**config.mk**
```make
export PLATFORM = ihp-sg13g2
export DESIGN_NAME = tlv5618_serial_rx
export DESIGN_NICKNAME = d
export VERILOG_FILES = /design/src/rtl/tlv5618_pkg.sv /design/src/rtl/tlv5618_rx_sync.sv /design/src/rtl/tlv5618_serial_rx.sv
export SDC_FILE = /design/constraint.sdc
export NUM_CORES = 1
export LEC_CHECK = 0
export BUFFER_PORTS_ARGS = -buffer_cell sg13g2_buf_2
export CAP_MARGIN = 0
export CORE_MARGIN = 24
export CORE_UTILIZATION = 31
export DETAILED_ROUTE_END_ITERATION = 12
export GPL_TIMING_DRIVEN = 0
export SLEW_MARGIN = 40
export SYNTH_ARGS = -nofsm -noshare
export SYNTH_HDL_FRONTEND = slang
export SYNTH_SLANG_ARGS = --single-unit
```
**constraint.sdc**
```tcl
create_clock -name sys_clk -period 2.9 [get_ports sys_clk]
set_input_delay 0.145 -clock sys_clk [delete_from_list [all_inputs] [get_ports sys_clk]]
set_output_delay 0.145 -clock sys_clk [all_outputs]
set_load 0.005 [all_outputs]
```
**src/rtl/tlv5618_pkg.sv**
```systemverilog
// Shared constants, command encodings and FSM state type for the TLV5618 serial receiver.
package tlv5618_pkg;

  localparam int FRAME_BITS = 16;
  localparam int DATA_W     = 12;
  localparam int CNT_W      = 5;

  localparam logic [CNT_W-1:0] CNT_FULL = CNT_W'(FRAME_BITS);

  // Frame field positions, MSB first on the wire
  localparam int R1_POS  = 15;
  localparam int SPD_POS = 14;
  localparam int PWR_POS = 13;
  localparam int R0_POS  = 12;

  localparam logic [1:0] CMD_B_BUF  = 2'b00;
  localparam logic [1:0] CMD_BUF    = 2'b01;
  localparam logic [1:0] CMD_A_XFER = 2'b10;
  localparam logic [1:0] CMD_CTRL   = 2'b11;

  typedef enum logic [1:0] {
    IDLE    = 2'd0,
    SHIFT   = 2'd1,
    WAIT_CS = 2'd2
  } rx_state_e;

  function automatic logic [1:0] get_cmd(input logic [FRAME_BITS-1:0] w);
    return {w[R1_POS], w[R0_POS]};
  endfunction

endpackage

```
**src/rtl/tlv5618_rx_sync.sv**
```systemverilog
// Multi-flop synchronizer with edge detect for the asynchronous serial link pins.
module tlv5618_rx_sync
  import tlv5618_pkg::*;
#(
  parameter int               SYNC_STAGES = 2,
  parameter int               WIDTH       = 3,
  parameter logic [WIDTH-1:0] RESET_VAL   = '0
) (
  input  logic             sys_clk,
  input  logic             sys_rst,
  input  logic [WIDTH-1:0] async_in,
  output logic [WIDTH-1:0] sync_out,
  output logic [WIDTH-1:0] fall,
  output logic [WIDTH-1:0] rise
);

  // One extra flop beyond the synchronizer holds the previous synced sample
  logic [WIDTH-1:0] chain [SYNC_STAGES+1];
  logic [WIDTH-1:0] prev;

  always_ff @(posedge sys_clk) begin
    if (sys_rst) begin
      for (int i = 0; i <= SYNC_STAGES; i++) begin
        chain[i] <= RESET_VAL;
      end
    end else begin
      chain[0] <= async_in;
      for (int i = 1; i <= SYNC_STAGES; i++) begin
        chain[i] <= chain[i-1];
      end
    end
  end

  assign sync_out = chain[SYNC_STAGES-1];
  assign prev     = chain[SYNC_STAGES];
  assign fall     = prev & ~sync_out;
  assign rise     = ~prev & sync_out;

endmodule

```
**src/rtl/tlv5618_serial_rx.sv**
```systemverilog
// TLV5618 3-wire DAC link receiver: deserializes frames and models the DAC A/B/buffer registers.
// Optional TLV5618_RX_STATS_EN adds wrapping frame_cnt/err_cnt outputs.
module tlv5618_serial_rx
  import tlv5618_pkg::*;
#(
  parameter int SYNC_STAGES = 2
) (
  input  logic                  sys_clk,
  input  logic                  sys_rst,
  input  logic                  dac_cs_n,
  input  logic                  dac_sclk,
  input  logic                  dac_din,
  output logic [FRAME_BITS-1:0] frame_word,
  output logic                  frame_valid,
  output logic                  frame_err,
  output logic [DATA_W-1:0]     dac_a_code,
  output logic [DATA_W-1:0]     dac_b_code,
  output logic [DATA_W-1:0]     buf_code,
  output logic                  speed_fast,
  output logic                  power_down,
  output logic                  rx_busy
`ifdef TLV5618_RX_STATS_EN
  ,
  output logic [15:0]           frame_cnt,
  output logic [7:0]            err_cnt
`endif
);

  // Pin order {din, sclk, cs_n}; idle reset state is CS high, SCLK low
  logic [2:0] pins_sync;
  logic [2:0] pins_fall;
  logic [2:0] pins_rise;

  tlv5618_rx_sync #(
    .SYNC_STAGES (SYNC_STAGES),
    .WIDTH       (3),
    .RESET_VAL   (3'b001)
  ) u_sync (
    .sys_clk  (sys_clk),
    .sys_rst  (sys_rst),
    .async_in ({dac_din, dac_sclk, dac_cs_n}),
    .sync_out (pins_sync),
    .fall     (pins_fall),
    .rise     (pins_rise)
  );

  logic cs_fall;
  logic cs_rise;
  logic sclk_fall;
  logic din_s;
  logic sync_unused;

  assign cs_fall     = pins_fall[0];
  assign cs_rise     = pins_rise[0];
  assign sclk_fall   = pins_fall[1];
  assign din_s       = pins_sync[2];
  assign sync_unused = ^{pins_sync[1:0], pins_fall[2], pins_rise[2:1]};

  rx_state_e             state_q;
  rx_state_e             state_d;
  logic [CNT_W-1:0]      cnt_q;
  logic [CNT_W-1:0]      cnt_next;
  logic [FRAME_BITS-1:0] shift_q;
  logic [FRAME_BITS-1:0] word_next;
  logic [DATA_W-1:0]     data_next;
  logic                  shift_en;
  logic                  commit;
  logic                  err_set;
  logic                  cnt_clr;

  always_ff @(posedge sys_clk) begin
    if (sys_rst) begin
      state_q <= IDLE;
    end else begin
      state_q <= state_d;
    end
  end

  // An SCLK fall coinciding with CS rise is counted before the CS rise is judged
  always_comb begin
    state_d   = state_q;
    shift_en  = 1'b0;
    commit    = 1'b0;
    err_set   = 1'b0;
    cnt_clr   = 1'b0;
    cnt_next  = cnt_q + 5'd1;
    word_next = {shift_q[FRAME_BITS-2:0], din_s};
    data_next = word_next[DATA_W-1:0];
    case (state_q)
      IDLE: begin
        if (cs_fall) begin
          state_d = SHIFT;
          cnt_clr = 1'b1;
        end
      end
      SHIFT: begin
        if (sclk_fall) begin
          shift_en = 1'b1;
          if (cnt_next == CNT_FULL) begin
            commit  = 1'b1;
            state_d = WAIT_CS;
          end
        end
        if (cs_rise) begin
          state_d = IDLE;
          if (!commit && (shift_en || (cnt_q != '0))) begin
            err_set = 1'b1;
          end
        end
      end
      WAIT_CS: begin
        if (cs_rise) begin
          state_d = IDLE;
        end
      end
      default: state_d = IDLE;
    endcase
  end

  always_ff @(posedge sys_clk) begin
    if (sys_rst) begin
      cnt_q       <= '0;
      shift_q     <= '0;
      frame_word  <= '0;
      frame_valid <= 1'b0;
      frame_err   <= 1'b0;
      dac_a_code  <= '0;
      dac_b_code  <= '0;
      buf_code    <= '0;
      speed_fast  <= 1'b0;
      power_down  <= 1'b0;
    end else begin
      frame_valid <= commit;
      frame_err   <= err_set;
      if (cnt_clr) begin
        cnt_q <= '0;
      end else if (shift_en) begin
        cnt_q <= cnt_next;
      end
      if (shift_en) begin
        shift_q <= word_next;
      end
      // The A-transfer command moves the pre-update buffer into DAC B
      if (commit) begin
        frame_word <= word_next;
        speed_fast <= word_next[SPD_POS];
        power_down <= word_next[PWR_POS];
        case (get_cmd(word_next))
          CMD_B_BUF: begin
            dac_b_code <= data_next;
            buf_code   <= data_next;
          end
          CMD_BUF: begin
            buf_code <= data_next;
          end
          CMD_A_XFER: begin
            dac_a_code <= data_next;
            dac_b_code <= buf_code;
          end
          default: begin
          end
        endcase
      end
    end
  end

  assign rx_busy = (state_q != IDLE);

`ifdef TLV5618_RX_STATS_EN
  always_ff @(posedge sys_clk) begin
    if (sys_rst) begin
      frame_cnt <= '0;
      err_cnt   <= '0;
    end else begin
      if (commit) begin
        frame_cnt <= frame_cnt + 16'd1;
      end
      if (err_set) begin
        err_cnt <= err_cnt + 8'd1;
      end
    end
  end
`endif

endmodule

```
**ihp-sg13g2_excerpts/config.mk**
```make
# Some lines of ihp-sg13g2/config.mk
# A value set with ?= is a default, which the design's own settings replace.
export DONT_USE_CELLS += \
sg13g2_lgcp_1 \
sg13g2_sighold \
sg13g2_slgcp_1 \
sg13g2_dfrbp_2
export IO_PLACER_V ?= Metal2
export IO_PLACER_H ?= Metal3
export MIN_ROUTING_LAYER    ?= Metal2
export MAX_ROUTING_LAYER    ?= Metal5
```
**ihp-sg13g2_excerpts/tech.lef**
```lef
# Some lines of ihp-sg13g2/lef/sg13g2_tech.lef
LAYER Metal1
  TYPE ROUTING ;
  DIRECTION HORIZONTAL ;
  PITCH 0.42 ;
  WIDTH 0.16 ;
END Metal1
LAYER Metal2
  TYPE ROUTING ;
  DIRECTION VERTICAL ;
  PITCH 0.48 ;
  WIDTH 0.20 ;
END Metal2
LAYER Metal3
  TYPE ROUTING ;
  DIRECTION HORIZONTAL ;
  PITCH 0.42 ;
  WIDTH 0.20 ;
END Metal3
LAYER Metal4
  TYPE ROUTING ;
  DIRECTION VERTICAL ;
  PITCH 0.48 ;
  WIDTH 0.20 ;
END Metal4
LAYER Metal5
  TYPE ROUTING ;
  DIRECTION HORIZONTAL ;
  PITCH 0.42 ;
  WIDTH 0.20 ;
END Metal5
# Some lines of ihp-sg13g2/lef/sg13g2_stdcell.lef
SITE CoreSite
  CLASS CORE ;
  SIZE 0.48 BY 3.78 ;
END CoreSite
```
**ihp-sg13g2_excerpts/setRC.tcl**
```tcl
# Some lines of ihp-sg13g2/setRC.tcl
# Resistance in kohm and capacitance in pF, per um of wire. Final timing uses extracted values instead.
set_layer_rc -layer Metal2 -resistance 2.53519E-03 -capacitance 1.69121E-04
set_layer_rc -layer Metal3 -resistance 1.54329E-03 -capacitance 1.82832E-04
set_layer_rc -layer Metal4 -resistance 6.31424E-04 -capacitance 1.66454E-04
set_layer_rc -layer Metal5 -resistance 6.84051E-04 -capacitance 8.57431E-05
set_wire_rc -signal -resistance 2.07259E-03 -capacitance 1.73072E-04
set_wire_rc -clock -resistance 2.48603E-03 -capacitance 1.44812E-04
```
**ihp-sg13g2_excerpts/cells.lib**
```liberty
/* An excerpt, not the whole library; the values are those that the flow read. It holds, for a
   selection of cell families, the type with the most instances after synthesis of the first run.
   Some cells of the worst setup path after synthesis of the first run are included. Delay tables
   are given for some arcs of that path, cut to the rows and columns near its slews and loads.
   Further tables are examples, with their first few index points only. Everything else is left out.
   */
/* ihp-sg13g2/lib/sg13g2_stdcell_typ_1p20V_25C.lib */
library (sg13g2_stdcell_typ_1p20V_25C) {
  delay_model : table_lookup;
  capacitive_load_unit (1,pf);
  leakage_power_unit : "1pW";
  time_unit : "1ns";
  voltage_unit : "1V";
  nom_temperature : 25;
  nom_voltage : 1.2;
  operating_conditions (sg13g2_stdcell_typ_1p20V_25C) {
    process : 1;
    temperature : 25;
    voltage : 1.2;
  }
  power_lut_template (POWER_7x7ds1) {
    variable_1 : input_transition_time;
    variable_2 : total_output_net_capacitance;
  }
  lu_table_template (TIMING_DELAY_7x7ds1) {
    variable_1 : input_net_transition;
    variable_2 : total_output_net_capacitance;
  }
  power_lut_template (passive_POWER_7x1ds1) {
    variable_1 : input_transition_time;
  }
  cell (sg13g2_a21oi_1) {
    area : 9.072;
    cell_leakage_power : 114.477;
    pin (Y) {
      direction : "output";
      function : "!((A1*A2)+B1)";
      internal_power () {
        related_pin : "B1";
        rise_power (POWER_7x7ds1) {
          index_1 ("0.0186, 0.0966");
          index_2 ("0.001, 0.0234, 0.039");
          values ( \
            "0.00220478, 0.00264468, 0.0026041", \
            "0.00214634, 0.00240001, 0.00244723" \
          );
        }
      }
    }
    pin (A1) {
      direction : "input";
      capacitance : 0.00301392;
    }
    pin (A2) {
      direction : "input";
      capacitance : 0.00304949;
    }
    pin (B1) {
      direction : "input";
      capacitance : 0.00287829;
    }
  }
  cell (sg13g2_buf_8) {
    area : 23.5872;
    pin (X) {
      direction : "output";
      function : "A";
      timing () {
        related_pin : "A";
        timing_sense : positive_unate;
        timing_type : combinational;
        cell_fall (TIMING_DELAY_7x7ds1) {
          index_1 ("0.0186, 0.0966, 0.174");
          index_2 ("0.001, 0.1872, 0.312");
          values ( \
            "0.0630408, 0.128584, 0.164302", \
            "0.100198, 0.166951, 0.202729", \
            "0.124937, 0.193854, 0.229647" \
          );
        }
      }
    }
    pin (A) {
      direction : "input";
      capacitance : 0.00856578;
    }
  }
  cell (sg13g2_dfrbpq_1) {
    area : 48.9888;
    cell_leakage_power : 510.516;
    pin (Q) {
      direction : "output";
      function : "IQ";
      timing () {
        related_pin : "CLK";
        timing_sense : non_unate;
        timing_type : rising_edge;
        cell_rise (TIMING_DELAY_7x7ds1) {
          index_1 ("0.0186, 0.0966");
          index_2 ("0.001, 0.0234");
          values ( \
            "0.156312, 0.221556", \
            "0.193883, 0.259702" \
          );
        }
      }
    }
    pin (CLK) {
      direction : "input";
      capacitance : 0.00276968;
      internal_power () {
        rise_power (passive_POWER_7x1ds1) {
          index_1 ("0.0186, 0.0966, 0.174");
          values ( \
            "0.0110468, 0.0106605, 0.0106869" \
          );
        }
      }
    }
    pin (D) {
      direction : "input";
      capacitance : 0.00141962;
    }
    pin (RESET_B) {
      direction : "input";
      capacitance : 0.00508666;
    }
    ff (IQ,IQN) {
      clear : "RESET_B'";
      clocked_on : "CLK";
      next_state : "D";
    }
  }
  cell (sg13g2_nand2_1) {
    area : 7.2576;
    cell_leakage_power : 81.2456;
    pin (Y) {
      direction : "output";
      function : "!(A*B)";
    }
    pin (A) {
      direction : "input";
      capacitance : 0.00288593;
    }
    pin (B) {
      direction : "input";
      capacitance : 0.00297812;
    }
  }
  cell (sg13g2_nand4_1) {
    area : 10.8864;
    pin (Y) {
      direction : "output";
      function : "!(A*B*C*D)";
      timing () {
        related_pin : "C";
        timing_sense : negative_unate;
        timing_type : combinational;
        cell_fall (TIMING_DELAY_7x7ds1) {
          index_1 ("0.0186, 0.0966");
          index_2 ("0.001, 0.0234");
          values ( \
            "0.0791897, 0.257114", \
            "0.10484, 0.287102" \
          );
        }
      }
    }
    pin (A) {
      direction : "input";
      capacitance : 0.00287103;
    }
    pin (B) {
      direction : "input";
      capacitance : 0.00301034;
    }
    pin (C) {
      direction : "input";
      capacitance : 0.00302907;
    }
    pin (D) {
      direction : "input";
      capacitance : 0.00299934;
    }
  }
  cell (sg13g2_nor3_1) {
    area : 9.072;
    cell_leakage_power : 95.0841;
    pin (Y) {
      direction : "output";
      function : "!(A+B+C)";
    }
    pin (A) {
      direction : "input";
      capacitance : 0.00301098;
    }
    pin (B) {
      direction : "input";
      capacitance : 0.00302226;
    }
    pin (C) {
      direction : "input";
      capacitance : 0.00289876;
    }
  }
  cell (sg13g2_o21ai_1) {
    area : 9.072;
    pin (Y) {
      direction : "output";
      function : "!((A1+A2)*B1)";
      timing () {
        related_pin : "A1";
        timing_sense : negative_unate;
        timing_type : combinational;
        cell_rise (TIMING_DELAY_7x7ds1) {
          index_1 ("0.0186, 0.0966");
          index_2 ("0.001, 0.0234");
          values ( \
            "0.0668415, 0.223627", \
            "0.0953483, 0.256032" \
          );
        }
      }
    }
    pin (A1) {
      direction : "input";
      capacitance : 0.00337155;
    }
    pin (A2) {
      direction : "input";
      capacitance : 0.0033406;
    }
    pin (B1) {
      direction : "input";
      capacitance : 0.00320963;
    }
  }
  cell (sg13g2_or4_1) {
    area : 14.5152;
    pin (X) {
      direction : "output";
      function : "(A+B+C+D)";
      timing () {
        related_pin : "C";
        timing_sense : positive_unate;
        timing_type : combinational;
        cell_fall (TIMING_DELAY_7x7ds1) {
          index_1 ("0.174, 0.3294");
          index_2 ("0.001, 0.0234, 0.039");
          values ( \
            "0.213231, 0.301363, 0.343039", \
            "0.247228, 0.338341, 0.380683" \
          );
        }
      }
    }
    pin (A) {
      direction : "input";
      capacitance : 0.00258785;
    }
    pin (B) {
      direction : "input";
      capacitance : 0.00249715;
    }
    pin (C) {
      direction : "input";
      capacitance : 0.00246439;
    }
    pin (D) {
      direction : "input";
      capacitance : 0.00238229;
    }
  }
}
```
# Cells and area after synthesis of the first run, for the excerpt's cell types

Instances and area:

| library cell     | number | area (sq um) |
|---|---|---|
| dfrbpq_1         | 84     | 4115.1 |
| a21oi_1          | 70     | 635.0 |
| nand2_1          | 63     | 457.2 |
| nor3_1           | 28     | 254.0 |
| o21ai_1          | 25     | 226.8 |
| buf_8            | 10     | 235.9 |
| or4_1            | 1      | 14.5 |
| nand4_1          | 1      | 10.9 |
| other types (19) | 107    | 1146.7 |
| total            | 389    | 7096.1 |

# Slew, load and delay along the worst setup path after synthesis of the first run

Ideal clock, no wire load.

Path type: register to register
Launch clock arrival: 0.0000 ns

Arcs:

| library cell | pins     | edge in and out | input slew (ns) | fanout | output load (pF) | arc delay (ns) | output arrival (ns) |
|---|---|---|---|---|---|---|---|
| dfrbpq_1     | CLK -> Q | rise -> rise    | 0.0000          | 4      | 0.0147           | 0.1872         | 0.1872 |
| nand4_1      | C -> Y   | rise -> fall    | 0.0697          | 4      | 0.0138           | 0.1995         | 0.3867 |
| or4_1        | C -> X   | fall -> fall    | 0.1886          | 1      | 0.0084           | 0.2457         | 0.6324 |
| buf_8        | A -> X   | fall -> fall    | 0.0610          | 8      | 0.0554           | 0.1026         | 0.7350 |
| buf_16       | A -> X   | fall -> fall    | 0.0373          | 10     | 0.0327           | 0.0776         | 0.8127 |
| o21ai_1      | A1 -> Y  | fall -> rise    | 0.0227          | 1      | 0.0030           | 0.0823         | 0.8949 |
| a21oi_1      | A1 -> Y  | rise -> fall    | 0.0723          | 1      | 0.0014           | 0.0615         | 0.9565 |

Data arrival time: 0.9565 ns
Data required time: 2.7740 ns
Slack: 1.8175 ns

==> metrics, run 1 <==
Crit Path Category flop to flop; number of max-fanout violations in the final report 1; Antenna diodes 0; average detailed-routed wire length per instance around 26 microns; Final nets 589; highest fanout seen on the critical path 8; power density over cell area just over 300 nW/um^2; synthesis-to-layout area growth 31.4%; maximum number of pins on one net before global-route repair 17; count of synthesis-stage warnings from yosys 2; wire length of the first global-routing pass 24.0 mm; DRC violation total after the first TritonRoute iteration between 200 and 250; core footprint 22,300 sq um; Clock Path Buffers 2; leading post-synthesis cells by cell area dfrbpq_1 58%, a21oi_1 8.9%, nand2_1 6.4%; transition time of the tightest slew-check pin 0.329 ns; Max transition margin 0.869; GRT Residual Overflow 0; critical register-to-register path endpoint dac_a_code[3]$_SDFFE_PP0P_; die outline width 199 microns; clock transition time at the flip-flop clock pins of the worst setup and hold paths 0.03 ns; worst IR drop on VDD 0.00435 V; worst-case setup margin in the final layout 1.33 ns; Worst setup SP type flop; Finished Cell Area 9320 sq um; buffers and inverters on the worst path 6; Metal4 Wirelength around 650 microns; slowest cell delay on critical path 0.22 ns; count of unique library cells instantiated by Yosys 27; register area share after synthesis 0.580; Synth area leader dfrbpq_1; I/O Buffers 60; hold path start sys_rst; worst min-delay path category input port to flop; Ports 62; worst reg-to-reg setup slack 1.33 ns; Synth Area per Inst 18.2 sq um; combined area of all synthesized cells 7100 sq um; die height 199 microns; worst setup slack before clock tree synthesis around 1.4 ns; post-CTS setup-driven buffer insertion count 0; clock network latency to the later pin of the worst-skew pair 0.29 ns; # Max-Cap Violations 0; required time at the worst-slack endpoint approximately 3.1 ns; vias in the first global route approximately 3,400; top cell type's share of synthesized area 0.580; number of sinks driven by the clock tree 84; most prevalent standard cell on the critical path buf_1; r2r worst-path depth 9; final wirelength 15.7 mm; Setup violations, final 0; wire length on Metal2 8.33 mm; violations in the final reports fanout limit; GRT Util Overall 0.0550; run status finished with violations; placed wire-length estimate after detailed placement 12.3 mm; tap cells 0; fraction of synthesized cell area in xor and xnor cells 0.0102; number of buffers added by the clock tree synthesis step 17; end-of-flow core utilization 0.418; Fmax 636 MHz; kind of cell adding the most delay to the critical path buffers and inverters; cell area reported after detailed placement about 8500 sq um; final routed DRC violation total 0; area fraction in compound gates after synthesis 0.123; Static Leakage roughly 860 nW; router iterations before antenna repair 4; number of antenna violations at the first check in global routing 0; clock root buffer master buf_8; Worst Setup End Kind flop; overall die area 39,700 sq um; site row count 39; flops & latches, synth 84; worst hold endpoint dac_a_code[0]$_SDFFE_PP0P_; dominant combinational cell family by area after synthesis simple AND/OR/NAND/NOR gates; Slew Viols, Final 0; multiplexer area fraction after synthesis 0.0307; number of H-tree branching levels 4; GPL Wtd Cong 0.519; remaining antenna violation count 0; data arrival time of the critical path 1.73 ns; number of cells on the worst hold path 3; slowest stage cell on the critical path buf_1; final hold viol count 0; Most used DFF post-synth dfrbpq_1; share of final-layout standard cells stronger than drive strength 1 0.160; initial standard-cell utilization of the core 0.318; top metal layer carrying routed signals Metal5; CP Cell Sequence buf_1, buf_1, nand2b_1, buf_2, buf_1, buf_2, buf_1, o21ai_1, a21oi_1; routed vias 3,301; startpoint of the worst-slack reg-to-reg timing path shift_q[11]$_SDFFE_PP0P_; Final min period 1.57 ns; unrepaired setup endpoints after global routing no; Metal3 routed WL 6.69 mm; TritonCTS clock tree done; post-synthesis share of cell area spent on and, or, nand and nor gates 0.181; Mapped Cells between 300 and 400; via density per instance 5.56; ratio of final minimum period to clock period 0.542; sum of negative setup slack 0 ns; final setup skew 0.00840 ns
## worst min-delay path, cell delays in order
cell	delay, ns
buf_1	0.14
buf_1	0.14
a21oi_1	0.04
## cell usage in the layout, fill, tap and decap left out, types with 3 or more instances in the layout
master         synthesis  final
mux2_1                12     12
inv_1                  7     19
buf_8                 10     11
dfrbpq_1              84     84
nor2b_1                7      7
nor3_1                28     28
buf_16                 1     17
nand3_1               13     13
dlygate4sd3_1          0      3
o21ai_1               25     25
buf_1                 21     51
tiehi                  1     84
a21oi_1               70     70
nand2_1               63     63
buf_2                  4     64
or2_1                  4      4
xnor2_1                5      5
nand3b_1              14     14
nor4_1                 3      3
nor2_1                 9      9
## layer usage
metal / vias to the layer above / track usage
Metal1: 1720 / -
Metal2: 1499 / 0.144
Metal3: 79 / 0.0829
Metal4: 3 / 0
Metal5: - / 0
## synth_stat cells, types with 5 or more instances
master    number
nor3_1        28
inv_1          7
nand3_1       13
xnor2_1        5
nand2_1       63
dfrbpq_1      84
buf_1         21
nor2b_1        7
buf_8         10
nor2_1         9
nand3b_1      14
mux2_1        12
o21ai_1       25
a21oi_1       70
## power by group
group	switching, mW	internal [mW]
clock	0.378	0.837
sequential	0.00236	1.57
combinational	0.0299	0.0108
## worst max-delay path by stage
stage | from | endpoint | slack [ns] | cells after the start
after global routing | shift_q[11]$_SDFFE_PP0P_ | dac_a_code[3]$_SDFFE_PP0P_ | 1.19 | 9
after CTS | shift_q[11]$_SDFFE_PP0P_ | dac_a_code[3]$_SDFFE_PP0P_ | 1.35 | 9
after detailed placement | shift_q[11]$_SDFFE_PP0P_ | dac_a_code[3]$_SDFFE_PP0P_ | 1.36 | 9
after floorplan | cnt_q[2]$_SDFFE_PP0P_ | dac_a_code[10]$_SDFFE_PP0P_ | 1.82 | 6
after global placement | shift_q[11]$_SDFFE_PP0P_ | dac_a_code[5]$_SDFFE_PP0P_ | 1.68 | 5
final | shift_q[11]$_SDFFE_PP0P_ | dac_a_code[3]$_SDFFE_PP0P_ | 1.33 | 9
## area by class of cell
class / instances / area (sq um)
clock buffer: 17 / 749
timing repair buffer: 93 / 811
inverter: 7 / 38.1
multi-input combinational: 260 / 2450
buffer: 37 / 484
tie: 84 / 610
sequential: 84 / 4120
fill: 1381 / 13000
clock inverter: 12 / 65.3
## timing repair
item / CTS / global route
hold endpoints to repair: 3 / 0
resized for setup: 0 / 0
hold buffers: 3 / 0
## stage by stage
| stage | total power, mW | hold WS [ns] | instances |
|---|---|---|---|
| floorplan | 1.61 | 0.235 | 472 |
| global placement | 1.62 | 0.251 | 532 |
| detailed placement | 1.62 | 0.251 | 562 |
| CTS | 2.85 | 0.193 | 594 |
| global route | 2.91 | 0.214 | 594 |
| finish | 2.83 | 0.217 | 594 |
## logic make-up (layout without fill, tap and decap cells)
| logic type | Yosys count | in the layout |
|---|---|---|
| compound gates | 96 | 96 |
| xor+xnor | 5 | 5 |
| buf+inv | 44 | 166 |
| flops | 84 | 84 |
| mux | 12 | 12 |
| other cells | 1 | 84 |
| simple gates | 147 | 147 |
## sequential cells by signal, indices dropped and copies added (netlist names)
signal and cells:
frame_word 16, shift_q 15, buf_code 12, dac_a_code 12, dac_b_code 12, u_sync.chain 8
cnt_q 5, state_q 2, frame_err 1, frame_valid 1
(Power assumes the default switching activity.)
==> inputs of run 2 (changes only) <==
--- a/config.mk
+++ b/config.mk
@@ -5,6 +5,7 @@
 export SDC_FILE = /design/constraint.sdc
 export NUM_CORES = 1
 export LEC_CHECK = 0
+export ABC_AREA = 1
 export BUFFER_PORTS_ARGS = -buffer_cell sg13g2_buf_2
 export CAP_MARGIN = 0
 export CORE_MARGIN = 24
==> constraint.sdc (replaced) <==
create_clock -name sys_clk -period 1.3 [get_ports sys_clk]
set_input_delay 0.065 -clock sys_clk [delete_from_list [all_inputs] [get_ports sys_clk]]
set_output_delay 0.065 -clock sys_clk [all_outputs]
set_load 0.005 [all_outputs]
==> run 2 against run 1 <==
- the flow still finishes with violations (fanout limit)
- setup slack got worse by 1.3 ns
- global-route usage fell by 0.19 points
- sequential share of layout area rose by 0.25 points
- worst hold slack got worse by 0.17 ns
- critical path type unchanged
- highest routed layer is now Metal4
==> metrics, run 2 <==
most frequent cells in the layout 89 x nand2_1, 88 x nor2_1, 84 x tiehi, 82 x dfrbpq_1, 74 x buf_2 (was 84 x dfrbpq_1, 84 x tiehi, 70 x a21oi_1, 64 x buf_2, 63 x nand2_1); routed vias 3,234 (was 3,301); final setup skew 0.00764 ns (was 0.00840 ns); Max transition margin 0.918 (was 0.869); number of cells on the worst hold path 3 (unchanged); Clock Path Buffers 2 (unchanged); number of antenna violations at the first check in global routing 0 (unchanged); maximum number of pins on one net before global-route repair 17 (unchanged); end-of-flow core utilization 0.433 (was 0.418); sum of negative setup slack 0 ns (unchanged); GRT Util Overall 0.0531 (was 0.0550); DRC violation total after the first TritonRoute iteration 157 (was 224); I/O Buffers 61 (was 60); clock transition time at the flip-flop clock pins of the worst setup and hold paths 0.03 ns (about the same); # Max-Cap Violations 0 (unchanged); share of final-layout standard cells stronger than drive strength 1 0.167 (was 0.160); Ports 62 (unchanged); site row count 38 (was 39); Fmax 812 MHz (was 636 MHz); number of H-tree branching levels 4 (unchanged); remaining antenna violation count 0 (unchanged); unrepaired setup endpoints after global routing yes (was no); buffers and inverters on the worst path 4 (was 6); router iterations before antenna repair 4 (unchanged); CP Cell Sequence inv_2, nand2_1, nor2_2, inv_1, buf_2, buf_1, o21ai_1, a21oi_1 (was buf_1, buf_1, nand2b_1, buf_2, buf_1, buf_2, buf_1, o21ai_1, a21oi_1); TritonCTS clock tree done (unchanged); GPL Wtd Cong 0.496 (was 0.519); placed wire-length estimate after detailed placement 11.8 mm (was 12.3 mm); combined area of all synthesized cells 6910 sq um (was 7100 sq um); GR Metal2 Demand/Resource 0.132 (was 0.144); Slew Viols, Final 0 (unchanged); final hold viol count 0 (unchanged); Static Leakage 809 nW (was 860 nW); leading post-synthesis cells by cell area dfrbpq_1 60%, nand2_1 9.5%, nor2_1 9.3% (was dfrbpq_1 58%, a21oi_1 8.9%, nand2_1 6.4%); Setup violations, final 0 (unchanged); die outline width 197 microns (was 199 microns); count of synthesis-stage warnings from yosys 2 (unchanged); power density over cell area 682 nW/um^2 (was 303 nW/um^2); Final Hold Slack 0.0462 ns (was 0.217 ns); Synth Area per Inst 15.8 sq um (was 18.2 sq um); cell area reported after detailed placement 8220 sq um (was 8460 sq um); CP Depth 8 (was 9); top-count cell post-synth nand2_1 (was dfrbpq_1); initial standard-cell utilization of the core 0.322 (was 0.318); flops & latches, synth 84 (unchanged); via density per instance 4.97 (was 5.56); Crit Path Category flop to flop (unchanged); clock root buffer master buf_8 (unchanged); count of unique library cells instantiated by Yosys 23 (was 27); run status finished with violations (unchanged); top cell type's share of synthesized area 0.595 (was 0.580); final wirelength 15.1 mm (was 15.7 mm); Most used DFF post-synth dfrbpq_1 (unchanged); die height 197 microns (was 199 microns); worst min-delay path category input port to flop (unchanged); transition time of the tightest slew-check pin 0.205 ns (was 0.329 ns); slowest cell delay on critical path 0.19 ns (was 0.22 ns); clock network latency to the later pin of the worst-skew pair 0.29 ns (about the same); number of buffers added by the clock tree synthesis step 17 (unchanged); Pwr Total 6.33 mW (was 2.83 mW); Final min period 1.23 ns (was 1.57 ns); Worst Setup End Kind flop (unchanged); slowest stage cell on the critical path dfrbpq_1 (was buf_1); worst IR drop on VDD 0.00613 V (was 0.00435 V); kind of cell adding the most delay to the critical path buffers and inverters (unchanged); number of sinks driven by the clock tree 84 (unchanged); violations in the final reports fanout limit (unchanged); tap cells 0 (unchanged); flip-flop count of the largest register, all copies and words added 16 (unchanged); Final nets 646 (was 589); vias in the first global route 3,418 (was 3,383); average detailed-routed wire length per instance 23.2 microns (was 26.4 microns); GRT Residual Overflow 0 (unchanged); ratio of final minimum period to clock period 0.947 (was 0.542); r2r worst-path depth 8 (was 9); Antenna diodes 0 (unchanged); Finished Cell Area 9280 sq um (was 9320 sq um); final routed DRC violation total 0 (unchanged); Synth area leader dfrbpq_1 (unchanged); number of max-fanout violations in the final report 1 (unchanged); synthesis-to-layout area growth 34.3% (was 31.4%); commonest non-fill, non-tap cell in the layout nand2_1; core footprint 21,400 sq um (was 22,300 sq um); wire length of the first global-routing pass 22.9 mm (was 24.0 mm); most heavily used metal layer in global routing Metal2 (unchanged); Metal4 usage 0.00295 (was 0); global routing usage on Metal3 0.0829 (about the same); Mapped Cells 438 (was 389); overall die area 38,900 sq um (was 39,700 sq um); highest fanout seen on the critical path 8 (unchanged); largest registers in the final layout frame_word: 16 flops, shift_q: 15 flops (unchanged); top register by number of flip-flops frame_word (unchanged); Worst setup SP type flop (unchanged); register area share after synthesis 0.595 (was 0.580); data arrival time of the critical path 1.40 ns (was 1.73 ns); top cell types by occurrence after synthesis 90 x nand2_1, 89 x nor2_1, 84 x dfrbpq_1 (was 84 x dfrbpq_1, 70 x a21oi_1, 63 x nand2_1); required time at the worst-slack endpoint 1.47 ns (was 3.06 ns)
run 2: cell count changes after synthesis, sizes merged, moves of 6 or more:
| cell | before | now |
|---|---|---|
| o21ai | 25 | 16 |
| nand3 | 13 | 19 |
| nor3 | 28 | 3 |
| nand2 | 63 | 91 |
| a21oi | 70 | 33 |
| nand2b | 1 | 29 |
| inv | 7 | 30 |
| mux2 | 12 | 0 |
| nor2 | 10 | 92 |
| buf | 37 | 26 |
| nand3b | 14 | 1 |
run 2: layout make-up:
class | count | area, sq um
fillers | 1334 | 12200
flip-flops and latches | 84 | 4120
multi-input cells | 297 | 2410
repair buffers | 101 | 933
clock buffers | 17 | 749
tie cells | 84 | 610
plain buffers | 26 | 234
inverters | 30 | 165
clock inverters | 12 | 65.3
run 2: kinds of logic (layout without fill, tap and decap cells):
kind of cell	count (synthesis)	in the layout	share of synthesized area
simple gates	246	246	0.279
compound gates	50	50	0.0664
flops	84	84	0.595
other cells	1	84	0.00105
buf+inv	56	186	0.0564
xor+xnor	1	1	0.00210
run 2: worst reg2reg max path: stages (launching register included):
cell,delay (ns)
dfrbpq_1,0.19
inv_2,0.04
nand2_1,0.08
nor2_2,0.15
inv_1,0.18
buf_2,0.13
buf_1,0.16
o21ai_1,0.13
a21oi_1,0.05
run 2: what timing repair did:
item	CTS	global route
hold buffers	3	0
hold endpoints to repair	3	0
setup buffers	5	11
gates resized for setup	7	14
setup endpoints to repair	35	48
pin swaps	2	4
run 2: path summary, 6_finish.rpt:
kind | start | to | slack [ns]
hold / removal | sys_rst | frame_word[12]$_SDFFE_PP0P_ | 0.05
setup / recovery | state_q[1]$_SDFFE_PP0P_ | shift_q[7]$_SDFFE_PP0P_ | 0.07
setup reg to reg | state_q[1]$_SDFFE_PP0P_ | shift_q[7]$_SDFFE_PP0P_ | 0.07
hold reg to reg | u_sync.chain[0][2]$_SDFF_PP0_ | u_sync.chain[0][5]$_SDFF_PP0_ | 0.26
run 2: per-stage QoR:
step	std cells	setup WS, ns
global route	651	-0.0376
finish	651	0.0686
global placement	582	0.0906
CTS	640	0.00518
detailed placement	603	-0.152
floorplan	521	0.297
run 2: power by group:
part	internal [mW]	switching, mW
registers	3.51	0.00687
clock network	1.87	0.838
logic	0.0331	0.0810
total	5.41	0.925
run 2: metal layers:
metal   wire length, microns  part of all wire
Metal5                     0                 0
Metal2                  8010              0.53
Metal3                  6470              0.43
Metal4                   611             0.040
==> inputs of run 3 (changes only) <==
--- a/config.mk
+++ b/config.mk
@@ -12,6 +12,7 @@
 export CORE_UTILIZATION = 31
 export DETAILED_ROUTE_END_ITERATION = 12
 export GPL_TIMING_DRIVEN = 0
+export PLACE_DENSITY = 0.5
 export SLEW_MARGIN = 40
 export SYNTH_ARGS = -nofsm -noshare
 export SYNTH_HDL_FRONTEND = slang
==> run 3 against run 2 <==
- the run still ends with fanout limit unresolved
- sequential share of layout area decreased by 1.0 points
- clock skew decreased by 0.0028 ns
- die area unchanged
- global-route usage increased by 0.45 points
- critical path depth increased by 2
- sequential power about the same
- fmax increased by 1.1%
- clock-buffer cell count unchanged
- first-iteration DRC count decreased by 0.64%
- critical endpoint is now buf_code[5]$_SDFFE_PP0P_
==> metrics, run 3 (synthesis results as in run 2) <==
run status finished with violations (unchanged); violations in the final reports fanout limit (unchanged); number of fill cells in the layout 1,351 (was 1,334); slowest cell delay on critical path 0.19 ns (about the same); power density over cell area 669 nW/um^2 (was 682 nW/um^2); most frequent cells in the layout 88 x nand2_1, 86 x nor2_1, 84 x tiehi, 82 x dfrbpq_1, 73 x buf_2 (was 89 x nand2_1, 88 x nor2_1, 84 x tiehi, 82 x dfrbpq_1, 74 x buf_2); ratio of final minimum period to clock period 0.937 (was 0.947); Pwr Total 6.36 mW (was 6.33 mW); maximum number of pins on one net before global-route repair 17 (unchanged); remaining antenna violation count 0 (unchanged); vias in the first global route 3,480 (was 3,418); Worst setup SP type flop (unchanged); # Max-Cap Violations 0 (unchanged); initial standard-cell utilization of the core 0.322 (unchanged); DRC violation total after the first TritonRoute iteration 156 (was 157); number of sinks driven by the clock tree 84 (unchanged); final setup skew 0.00489 ns (was 0.00764 ns); placed cell count 603 (unchanged); GPL Wtd Cong 0.500 (was 0.496); Clock Path Buffers 2 (unchanged); number of buffers added by the clock tree synthesis step 17 (unchanged); average detailed-routed wire length per instance 24.4 microns (was 23.2 microns); combinational power share 0.018 (about the same); largest registers in the final layout frame_word: 16 flops, shift_q: 15 flops (unchanged); number of max-fanout violations in the final report 1 (unchanged); Fmax 821 MHz (was 812 MHz); Worst Setup End Kind flop (unchanged); final hold viol count 0 (unchanged); die outline width 197 microns (unchanged); clock transition time at the flip-flop clock pins of the worst setup and hold paths 0.03 ns (about the same); switching share of power 0.149 (was 0.146); routed vias 3,348 (was 3,234); sum of negative setup slack 0 ns (unchanged); via density per instance 5.03 (was 4.97); worst IR drop on VDD 0.00948 V (was 0.00613 V); overall die area 38,900 sq um (unchanged); Slew Viols, Final 0 (unchanged); wire length of the first global-routing pass 24.4 mm (was 22.9 mm); flip-flop count of the largest register, all copies and words added 16 (unchanged); I/O Buffers 61 (unchanged); top register by number of flip-flops frame_word (unchanged); router iterations before antenna repair 6 (was 4); Final min period 1.22 ns (was 1.23 ns); required time at the worst-slack endpoint 1.48 ns (was 1.47 ns); final wirelength 16.2 mm (was 15.1 mm); tap cells 0 (unchanged); TritonCTS clock tree done (unchanged); Finished Cell Area 9500 sq um (was 9280 sq um); buffers and inverters on the worst path 5 (was 4); Antenna diodes 0 (unchanged); synthesis-to-layout area growth 37.4% (was 34.3%); GRT Residual Overflow 0 (unchanged); clock power share 0.429 (was 0.427); unrepaired setup endpoints after global routing yes (unchanged); final routed DRC violation total 0 (unchanged); Crit Path Category flop to flop (unchanged); number of H-tree branching levels 4 (unchanged); transition time of the tightest slew-check pin 0.224 ns (was 0.205 ns); commonest non-fill, non-tap cell in the layout nand2_1 (unchanged); site row count 38 (unchanged); data arrival time of the critical path 1.40 ns (about the same); Setup violations, final 0 (unchanged); GRT Util Overall 0.0576 (was 0.0531); Internal Dissipation 5.41 mW (about the same); kind of cell adding the most delay to the critical path buffers and inverters (unchanged); clock network latency to the later pin of the worst-skew pair 0.30 ns (was 0.29 ns); hold path start u_sync.chain[0][2]$_SDFF_PP0_ (was sys_rst); Max transition margin 0.911 (was 0.918); worst min-delay path category flop to flop (was input port to flop); sequential group share of total power 0.552 (was 0.555); reported net switching power 950 uW (was 925 uW); Final nets 661 (was 646); worst-case setup margin in the final layout 0.0821 ns (was 0.0686 ns); die height 197 microns (unchanged); Static Leakage 791 nW (was 809 nW); slowest stage cell on the critical path dfrbpq_2 (was dfrbpq_1); startpoint of the worst-slack reg-to-reg timing path cnt_q[1]$_SDFFE_PP0P_ (was state_q[1]$_SDFFE_PP0P_); core footprint 21,400 sq um (unchanged); share of final-layout standard cells stronger than drive strength 1 0.177 (was 0.167); CP Cell Sequence nand3_1, buf_1, nor2_2, buf_8, nand3_1, buf_2, buf_2, buf_2, nor2_1, nor2_1 (was inv_2, nand2_1, nor2_2, inv_1, buf_2, buf_1, o21ai_1, a21oi_1); Ports 62 (unchanged); placed wire-length estimate after detailed placement 12.2 mm (was 11.8 mm); startpoint of the worst setup timing path cnt_q[1]$_SDFFE_PP0P_ (was state_q[1]$_SDFFE_PP0P_); number of antenna violations at the first check in global routing 0 (unchanged); cell area reported after detailed placement 8220 sq um (unchanged); non-filler instance count after layout 666 (was 651); highest fanout seen on the critical path 8 (unchanged); clock root buffer master buf_8 (unchanged); most prevalent standard cell on the critical path buf_2; worst setup slack before clock tree synthesis -0.148 ns (was -0.152 ns)
-- run 3: cell types whose count changed in the layout (fill, tap and decap cells not counted), sizes merged --
cell / change
dlygate4sd3: +1
buf: +14
-- run 3: cell type report --
cell class	instances	area (sq um)	share of cell area
clock inverters	12	65.3	0.00688
tie cells	84	610	0.0642
inverters	30	165	0.0174
flip-flops and latches	84	4120	0.434
multi-input cells	297	2430	0.255
plain buffers	26	254	0.0267
repair buffers	116	1110	0.117
clock buffers	17	749	0.0789
-- run 3: stage by stage --
stage          hold slack [ns]   util
6_report                 0.259  0.443
5_1_grt                  0.270  0.443
4_1_cts                  0.259  0.433
3_5_place_dp             0.220  0.383
3_3_place_gp             0.220  0.376
2_1_floorplan            0.155      -
-- run 3: power groups by stage --
stage / logic (mW) / clock network [mW] / registers (mW)
floorplan: 0.0733 / 0 / 3.54
global placement: 0.0983 / 0 / 3.54
detailed placement: 0.106 / 0 / 3.54
CTS: 0.114 / 2.79 / 3.51
global route: 0.136 / 2.90 / 3.51
finish: 0.117 / 2.73 / 3.51
-- run 3: worst paths after layout --
kind	endpoint	slack, ns	cells after the start
worst max-delay path	buf_code[5]$_SDFFE_PP0P_	0.08	10
worst min register to register	u_sync.chain[0][5]$_SDFF_PP0_	0.26	1
worst min-delay path	u_sync.chain[0][5]$_SDFF_PP0_	0.26	1
worst max register to register	buf_code[5]$_SDFFE_PP0P_	0.08	10
-- run 3: timing repair --
| item | 4_1_cts | 5_1_grt |
|---|---|---|
| hold buffers | 4 | 0 |
| hold endpoints to repair | 5 | 0 |
| pin swaps | 5 | 3 |
| setup buffers | 19 | 13 |
| endpoints found under the setup margin | 38 | 44 |
| gates resized for setup | 12 | 26 |
-- run 3: metal layers --
metal | track usage | routed length, microns | vias to the layer above
Metal3 | 0.0921 | 7340 | 50
Metal5 | 0 | 40 | -
Metal4 | 0.00205 | 383 | 2
Metal2 | 0.142 | 8480 | 1485
Metal1 | - | - | 1811
